==> config.mk <==
export PLATFORM = asap7
export DESIGN_NAME = usrt_edge_detect
export DESIGN_NICKNAME = d
export VERILOG_FILES = /design/src/rtl/usrt_pkg.sv /design/src/rtl/usrt_edge_chan.sv /design/src/rtl/usrt_edge_detect.sv
export SDC_FILE = /design/constraint.sdc
export NUM_CORES = 1
export LEC_CHECK = 0
export BUFFER_PORTS_ARGS = -buffer_cell BUFx2_ASAP7_75t_R
export CORE_MARGIN = 1.5
export CORE_UTILIZATION = 48
export CORNER = BC
export DETAILED_ROUTE_END_ITERATION = 8
export PLACE_DENSITY_LB_ADDON = 0.3
export SKIP_LAST_GASP = 1
export SLEW_MARGIN = 40
export SYNTH_ARGS = -nofsm -noshare
export SYNTH_HDL_FRONTEND = slang
export SYNTH_HIERARCHICAL = 1
export SYNTH_MINIMUM_KEEP_SIZE = 0
export SYNTH_SLANG_ARGS = --single-unit
==> constraint.sdc <==
# times in ps, capacitances in fF
create_clock -name clk -period 120 [get_ports clk]
set_clock_uncertainty 15 [all_clocks]
set_input_delay 30 -clock clk [delete_from_list [all_inputs] [get_ports clk]]
set_output_delay 30 -clock clk [all_outputs]
set_load 5 [all_outputs]
==> src/rtl/usrt_pkg.sv <==
// Shared USRT constants and helpers: default synchroniser depth, default glitch
// filter length and the counter width function used by the edge detector.
package usrt_pkg;

    localparam int USRT_SYNC_STAGES_DEF = 2;
    localparam int USRT_FILTER_LEN_DEF  = 3;

    // Smallest width able to hold 0..n, never less than 1 bit.
    function automatic int usrt_cnt_w(input int n);
        int w;
        w = 1;
        for (int i = 1; i < 32; i++) begin
            if ((1 << w) <= n) w = i + 1;
        end
        return w;
    endfunction

endpackage

==> src/rtl/usrt_edge_chan.sv <==
// One USRT edge-detect channel: synchroniser, optional glitch filter and
// registered edge pulses. Filter is built only when USRT_EDGE_FILTER_EN is defined.
module usrt_edge_chan
    import usrt_pkg::*;
#(
    parameter int SYNC_STAGES = USRT_SYNC_STAGES_DEF,
    parameter int FILTER_LEN  = USRT_FILTER_LEN_DEF
) (
    input  logic clk,
    input  logic rst_n,
    input  logic usrt_clk,
    input  logic en,
    output logic usrt_level,
    output logic usrt_pedge,
    output logic usrt_nedge
);

    if (SYNC_STAGES < 2) begin : g_bad_sync
        $error("usrt_edge_chan: SYNC_STAGES must be >= 2");
    end
    if (FILTER_LEN < 1) begin : g_bad_filt
        $error("usrt_edge_chan: FILTER_LEN must be >= 1");
    end

    logic [SYNC_STAGES-1:0] sync_q;
    logic                   s;
    logic                   accept;
    logic                   level_q, level_d;
    logic                   pedge_q, pedge_d;
    logic                   nedge_q, nedge_d;

    always_ff @(posedge clk) begin
        if (!rst_n) sync_q <= '0;
        else        sync_q <= {sync_q[SYNC_STAGES-2:0], usrt_clk};
    end

    assign s = sync_q[SYNC_STAGES-1];

`ifdef USRT_EDGE_FILTER_EN
    localparam int CW = usrt_cnt_w(FILTER_LEN);

    logic [CW-1:0] cnt_q, cnt_d;

    // Counter holds the number of consecutive samples that disagreed with the level.
    always_comb begin
        cnt_d  = '0;
        accept = 1'b0;
        if (s != level_q) begin
            if (cnt_q == CW'(FILTER_LEN - 1)) accept = 1'b1;
            else                              cnt_d  = cnt_q + 1'b1;
        end
    end

    always_ff @(posedge clk) begin
        if (!rst_n) cnt_q <= '0;
        else        cnt_q <= cnt_d;
    end
`else
    assign accept = (s != level_q);
`endif

    always_comb begin
        level_d = accept ? s : level_q;
        pedge_d = accept &  s & en;
        nedge_d = accept & ~s & en;
    end

    always_ff @(posedge clk) begin
        if (!rst_n) begin
            level_q <= 1'b0;
            pedge_q <= 1'b0;
            nedge_q <= 1'b0;
        end else begin
            level_q <= level_d;
            pedge_q <= pedge_d;
            nedge_q <= nedge_d;
        end
    end

    assign usrt_level = level_q;
    assign usrt_pedge = pedge_q;
    assign usrt_nedge = nedge_q;

endmodule

==> src/rtl/usrt_edge_detect.sv <==
// Multi-channel USRT clock/strobe edge detector: CHANNELS independent
// usrt_edge_chan instances. Glitch filter enabled by defining USRT_EDGE_FILTER_EN.
module usrt_edge_detect
    import usrt_pkg::*;
#(
    parameter int CHANNELS    = 4,
    parameter int SYNC_STAGES = USRT_SYNC_STAGES_DEF,
    parameter int FILTER_LEN  = USRT_FILTER_LEN_DEF
) (
    input  logic                clk,
    input  logic                rst_n,
    input  logic [CHANNELS-1:0] usrt_clk,
    input  logic [CHANNELS-1:0] en,
    output logic [CHANNELS-1:0] usrt_level,
    output logic [CHANNELS-1:0] usrt_pedge,
    output logic [CHANNELS-1:0] usrt_nedge
);

    if (CHANNELS < 1) begin : g_bad_ch
        $error("usrt_edge_detect: CHANNELS must be >= 1");
    end
    if (SYNC_STAGES < 2) begin : g_bad_sync
        $error("usrt_edge_detect: SYNC_STAGES must be >= 2");
    end
    if (FILTER_LEN < 1) begin : g_bad_filt
        $error("usrt_edge_detect: FILTER_LEN must be >= 1");
    end

    for (genvar ch = 0; ch < CHANNELS; ch++) begin : g_chan
        usrt_edge_chan #(
            .SYNC_STAGES (SYNC_STAGES),
            .FILTER_LEN  (FILTER_LEN)
        ) u_chan (
            .clk        (clk),
            .rst_n      (rst_n),
            .usrt_clk   (usrt_clk[ch]),
            .en         (en[ch]),
            .usrt_level (usrt_level[ch]),
            .usrt_pedge (usrt_pedge[ch]),
            .usrt_nedge (usrt_nedge[ch])
        );
    end

endmodule
; Word level (Yosys, flattened, before mapping)
; Index checks and enable logic that the tools add are counted.
; W data, S select, Z words.
[word_totals]
regBits = 20
output_inout_bits = 12
word_cells = 40
[op_classes]
n_eq_ne = 4
n_bitwise = 20
[op_table]
columns = op, count
row1 = $and A1 B1 Y1, 16
row2 = $ne A1 B1 Y1, 4
row3 = $not A1 Y1, 4

; Logic depth before layout (Yosys ltp)
; Gate-level depths: netlist (run 1).
[depth]
word_depth = 3
ltp_mapped = 2

; Cells and area by module
; Netlist (run 1), hierarchy kept.
[modules_own_cells]
columns = module, n_inst, cells_per_inst, area_each_um2
row1 = usrt_edge_chan, 4, 15, 2.216

; Worst setup path after synthesis (run 1)
; OpenSTA, ideal clock, no wires.
[synth_path]
path_type = reg-to-reg
start = reg g_chan[0].u_chan.level_q
end = reg g_chan[0].u_chan.nedge_q
t_arrival_ps = 78.1
path_slack_ps = 11.6
path_stages_with_launch = 3
path_buffers = 0
synth_period_minus_slack_ps = 108.4
cell_sequence = DFFHQNx1 -> INVx4 -> AND4x2
[synth_between]
elab_chain_cells = 3
[synth_lines]
columns = item, line_no
row1 = "start, declared", usrt_edge_chan.sv:28  ; logic level_q, level_d;
row2 = "start signal, assigned", usrt_edge_chan.sv:74  ; level_q <= level_d;
row3 = $ne A1 B1 Y1, usrt_edge_chan.sv:59  ; assign accept = (s != level_q);
row4 = $and A1 B1 Y1 (2 in a row), usrt_edge_chan.sv:65  ; nedge_d = accept & ~s & en;
row5 = "end signal, assigned", usrt_edge_chan.sv:76  ; nedge_q <= nedge_d;
row6 = "end, declared", usrt_edge_chan.sv:30  ; logic nedge_q, nedge_d;
; No other way between the ends.
; A chain may end at the register's enable or synchronous reset.

; Worst setup path after layout (run 1)
[layout_path]
start = reg g_chan[2].u_chan.level_q
end = out usrt_level[2]
[layout_rtl]
columns = item, line_no
row1 = "start, declared", usrt_edge_chan.sv:28
row2 = "start signal, assigned", usrt_edge_chan.sv:74
row3 = "end, declared", usrt_edge_detect.sv:14  ; output logic [CHANNELS-1:0] usrt_level,
; No word-level cell between the ends.

==> flow_summary.json, run 1 <==
{
  "avgSynthCellArea_um2": 0.148,
  "drt_iter0_drc": 6,
  "grt_pass1_vias": 557,
  "final.setup.tns_ps": -280,
  "worstPathCellList": "INVx4 > BUFx6f",
  "r2r-start": "g_chan[0].u_chan/usrt_level",
  "ys_types": 5,
  "totalWireLength_um": 121,
  "yosysTopAreaCellShare_pct": 65.8,
  "netlist_area_um2": 8.87,
  "drv_slew": 0,
  "final_core_utilization_pct": 73.9,
  "synthTopCellsByArea": "DFFHQNx1 (66%), AND2x2 (12%), AND4x2 (11%)",
  "finalSetupViolations": 13,
  "setup_slack_ps": -29.7,
  "power.total_mw": 0.428,
  "drt_pass1_iterations": 2,
  "slowest_stage": "DFFHQNx1",
  "drive_gt1_share_pct": 62.1,
  "synth-async-reset-ratio_pct": 0,
  "num_vias": 536,
  "die_x_um": 7.30,
  "grt_pass1_wl_um": 207,
  "dpl.hpwl_um": 95.7,
  "yosys_warnings": 36,
  "hold_end": "g_chan[2].u_chan/usrt_nedge",
  "ir_drop_uv": 8270,
  "yosysSeqAreaShare_pct": 65.8,
  "r2r_cells": 4,
  "violations": "setup timing",
  "hold_start": "en[2]",
  "yosys.cell_count.top_type": "DFFHQNx1",
  "place_ws_ps": 1.03,
  "area_delta_synth_final_pct": 44.1,
  "cpLargestDelayFamily": "flip-flops",
  "ant_nets": 0,
  "num-fill-cells": 93,
  "h-tree-depth": 1,
  "cts_buffers": 3,
  "relSlewSlack_pct": 85.0,
  "drc_errors": 0,
  "cp-start-kind": "flop",
  "dpl-instance-area_um2": 11.3,
  "grt_start_max_net_pins": 21,
  "syn-num-nets": 70,
  "boundaryPins": 22,
  "arrival_ps": 105,
  "cts_root_buf": "BUFx2",
  "dominantRegCellSynth": "DFFHQNx1",
  "leakagePower_nw": 8.14,
  "grt_use_total_pct": 3.20,
  "dp_cells": 111,
  "status": "complete, but fails checks",
  "vias_per_cell": 4.29,
  "worstSkewPairLatency_ps": 33,
  "clock_path_buffers": 2,
  "dieArea_um2": 53.2,
  "cp_num_buf_inv": 2,
  "nets": 106,
  "n_antenna_cell": 0,
  "fin_area_um2": 12.8,
  "hold_ws_ps": 3.44,
  "r2r-end": "g_chan[0].u_chan/usrt_nedge",
  "hold_depth": 3,
  "worstPathRequired_ps": 75,
  "initial_core_util_pct": 51.3,
  "portBuffers": 21,
  "wire_per_inst_um": 0.968,
  "tightest_slew_ps": 48.0,
  "cts.clk_slew.worst_paths_ps": 24,
  "fp.coreArea_um2": 17.3,
  "critPathMaxStageDelay_ps": 48,
  "cp_max_fo": 2,
  "ys_ff_latch": 20,
  "hold_viol_final": 0,
  "rows": 15,
  "hold_path.class": "input pin to flop",
  "wl_m2_um": 47,
  "synth_area_leader_cell": "DFFHQNx1",
  "cap_violations": 0,
  "wl_m3_um": 48,
  "rsz0062_at_grt": "yes",
  "path_class": "flop to primary output",
  "power.density_nw_per_um2": 33500,
  "final_cells": 125,
  "fmax_ghz": 6.68,
  "die_h_um": 7.30,
  "cts_num_sinks": 20,
  "cp_num_cells": 2,
  "overflow": 0,
  "route.m4.wl_um": 16,
  "synthCells": 60,
  "gp_congestion": 0.472,
  "yosys-top-cells-count": "DFFHQNx1 (20), INVx1 (16), AND2x2 (12)",
  "period_minus_slack_ps": 150,
  "fin_crit_sh_pct": 125,
  "endpoint_kind": "primary output",
  "cts_tree": "built",
  "reg2reg_slack_ps": -2
}
[sequential cells by signal, indices dropped and copies added (netlist names)]
name                      count
g_chan.u_chan/usrt_pedge      4
g_chan.u_chan/usrt_level      4
g_chan.u_chan/sync_q          8
g_chan.u_chan/usrt_nedge      4
[cells by family (layout without fill, tap and decap cells)]
family        count (synthesis)  in the layout  share of synthesized area [%]
flops                        20             20                           65.8
buf+inv                      20             55                           11.8
simple gates                 20             20                           22.4
[metal layers]
layer	global-route usage, %	vias up	share of wire, %
M3	5.52	34	40
M5	2.39	0	7.4
M2	5.96	246	39
M7	0	-	0
M4	2.11	11	13
M6	0	0	0
M1	-	245	-
[repair_timing]
action,CTS,global route
endpoints found under the setup margin,12,12
gates resized for setup,20,0
hold endpoints to repair,12,0
hold buffers,8,0
setup buffers,1,1
[cell type report]
type	instances	area, um2	share of cell area, %
multi-input combinational	20	1.98	15.5
sequential	20	5.83	45.7
timing repair buffer	31	2.70	21.1
inverter	20	1.05	8.22
clock buffer	4	0.335	2.63
tap	30	0.875	6.85
[tightest hold or removal path: cells and delay by family]
family	cells	cell delay, ps
buffers and inverters	2	23
AND/OR/NAND/NOR	1	12
[cells in the final DEF (no fill, tap or decap)]
| master | instances |
|---|---|
| BUFx2 | 20 |
| AND2x2 | 12 |
| DFFHQNx1 | 20 |
| INVx4 | 4 |
| BUFx6f | 4 |
| INVx1 | 16 |
| AND4x2 | 8 |
| BUFx3 | 10 |
| BUFx4f | 1 |
[power by group]
part / switching [mW] / internal, mW / total (mW)
clock: 0.0743 / 0.0540 / 0.128
sequential: 0.00380 / 0.256 / 0.260
combinational: 0.0169 / 0.0226 / 0.0396
[worst max path at each step]
stage                           startpoint                     endpoint  slack (ps)
4_1_cts        g_chan[2].u_chan/usrt_level                usrt_level[2]         -31
3_5_place_dp                         rst_n  g_chan[3].u_chan/usrt_nedge           1
3_3_place_gp                         rst_n  g_chan[0].u_chan/usrt_nedge           2
2_1_floorplan  g_chan[0].u_chan/usrt_level  g_chan[0].u_chan/usrt_nedge          12
6_report       g_chan[2].u_chan/usrt_level                usrt_level[2]         -30
5_1_grt        g_chan[0].u_chan/usrt_level                usrt_level[0]         -34
Note: power is estimated with default switching activity, not from simulation.
==> run 2: changes to the inputs <==
--- a/config.mk
+++ b/config.mk
@@ -6,7 +6,6 @@
 export NUM_CORES = 1
 export LEC_CHECK = 0
 export BUFFER_PORTS_ARGS = -buffer_cell BUFx2_ASAP7_75t_R
-export CORE_MARGIN = 1.5
 export CORE_UTILIZATION = 48
 export CORNER = BC
 export DETAILED_ROUTE_END_ITERATION = 8
==> constraint.sdc (replaced) <==
# times in ps, capacitances in fF
create_clock -name clk -period 162 [get_ports clk]
set_clock_uncertainty 15 [all_clocks]
set_input_delay 40.5 -clock clk [delete_from_list [all_inputs] [get_ports clk]]
set_output_delay 40.5 -clock clk [all_outputs]
set_load 5 [all_outputs]
==> run 2 against run 1 <==
  * The flow now finishes without violations
  * Combinational power decreased by 39%
  * Core utilization decreased by 5.2 points
  * First-iteration DRC count decreased by 83%
  * Register-to-register slack improved by 52 ps
  * Worst hold slack got worse by 0.65 ps
  * Non-clock buffer count decreased by 9
  * Die area decreased by 26%
  * Critical endpoint is now usrt_level[3]
==> flow_summary.json, run 2 (same netlist as run 1, synthesis figures left out) <==
{
  "cts.clk_slew.worst_paths_ps": 22,
  "hold_ws_ps": 2.79,
  "finalSetupViolations": 0,
  "dp_cells": 111,
  "hold_path.class": "input pin to flop",
  "overflow": 0,
  "cp-start-kind": "flop",
  "cp_max_fo": 2,
  "relSlewSlack_pct": 85.7,
  "ant_nets": 0,
  "status": "finished clean",
  "rows": 15,
  "boundaryPins": 22,
  "grt_pass1_vias": 500,
  "period_minus_slack_ps": 160,
  "cts_hold_buf": 0,
  "dieArea_um2": 39.7,
  "fmax_ghz": 6.27,
  "r2r_cells": 3,
  "area_delta_synth_final_pct": 33.9,
  "leakagePower_nw": 7.35,
  "cp_num_buf_inv": 2,
  "final.setup.tns_ps": 0,
  "nets": 97,
  "num_vias": 494,
  "cts_tree": "built",
  "cts_root_buf": "BUFx2",
  "tightest_slew_ps": 45.7,
  "setup_slack_ps": 2.45,
  "final_cells": 115,
  "drv_slew": 0,
  "cts_buffers": 3,
  "gp_congestion": 0.461,
  "hold_viol_final": 0,
  "worstSkewPairLatency_ps": 33,
  "h-tree-depth": 1,
  "grt_pass1_wl_um": 189,
  "final_cell_mix": "BUFx2 (20), DFFHQNx1 (20), INVx1 (16)",
  "die_x_um": 6.30,
  "dpl.hpwl_um": 91,
  "wire_per_inst_um": 0.965,
  "cpLargestDelayFamily": "flip-flops",
  "cts_num_sinks": 20,
  "totalWireLength_um": 111,
  "initial_core_util_pct": 51.3,
  "vias_per_cell": 4.30,
  "num-fill-cells": 108,
  "worstPathRequired_ps": 107,
  "fin_area_um2": 11.9,
  "drc_errors": 0,
  "final_core_utilization_pct": 68.7,
  "fp.coreArea_um2": 17.3,
  "drt_iter0_drc": 1,
  "ir_drop_uv": 6260,
  "regMostFlops": "g_chan.u_chan/sync_q",
  "hold_depth": 2,
  "place_ws_ps": 33.6,
  "largest_reg_flops": 8,
  "slowest_stage": "DFFHQNx1",
  "cp_num_cells": 2,
  "power.density_nw_per_um2": 24700,
  "clock_path_buffers": 2,
  "path_class": "flop to primary output",
  "drive_gt1_share_pct": 57.6,
  "critPathMaxStageDelay_ps": 48,
  "grt_start_max_net_pins": 21,
  "rsz0062_at_grt": "yes",
  "dpl-instance-area_um2": 11.3,
  "n_antenna_cell": 0,
  "die_h_um": 6.30,
  "cap_violations": 0,
  "fin_crit_sh_pct": 98.5,
  "power.total_mw": 0.293,
  "arrival_ps": 104,
  "drt_pass1_iterations": 2,
  "endpoint_kind": "primary output",
  "portBuffers": 21,
  "worstPathCellList": "INVx4 > BUFx6f",
  "grt_use_total_pct": 3.86
}
run 2: cell types whose count changed in the layout (fill, tap and decap cells not counted), sizes merged:
cell / change
BUF: -10
run 2: what timing repair did:
action | CTS | global route
setup endpoints to repair | 4 | 4
pin swaps | 0 | 0
cloned | 0 | 0
setup buffers | 0 | 1
gates resized for setup | 4 | 8
run 2: area by class of cell:
type	count	area (um2)	area share, %
multi-input cells	20	1.98	16.7
inverters	20	1.05	8.85
repair buffers	22	1.91	16.1
clock buffers	3	0.219	1.84
flip-flops and latches	20	5.83	49.1
well taps	30	0.875	7.37
run 2: metal layers:
| layer | vias to the layer above | global-route usage, % | wire, um |
|---|---|---|---|
| M7 | - | 0 | 0 |
| M3 | 27 | 6.57 | 49 |
| M5 | 0 | 3.58 | 8 |
| M2 | 228 | 6.72 | 43 |
| M1 | 226 | - | - |
| M4 | 13 | 2.47 | 10 |
| M6 | 0 | 0 | 0 |
run 2: power by group:
| group | switching [mW] | internal (mW) |
|---|---|---|
| clock | 0.0510 | 0.0254 |
| combinational | 0.0114 | 0.0129 |
| sequential | 0.00284 | 0.190 |
run 2: path summary, 6_finish.rpt:
| check | from | end | slack, ps |
|---|---|---|---|
| worst max-delay path | g_chan[3].u_chan/usrt_level | usrt_level[3] | 2 |
| worst max register to register | g_chan[2].u_chan/usrt_level | g_chan[2].u_chan/usrt_nedge | 50 |
| worst min register to register | g_chan[0].u_chan/sync_q[1] | g_chan[0].u_chan/usrt_nedge | 23 |
| worst min-delay path | usrt_clk[3] | g_chan[3].u_chan/sync_q[0] | 3 |
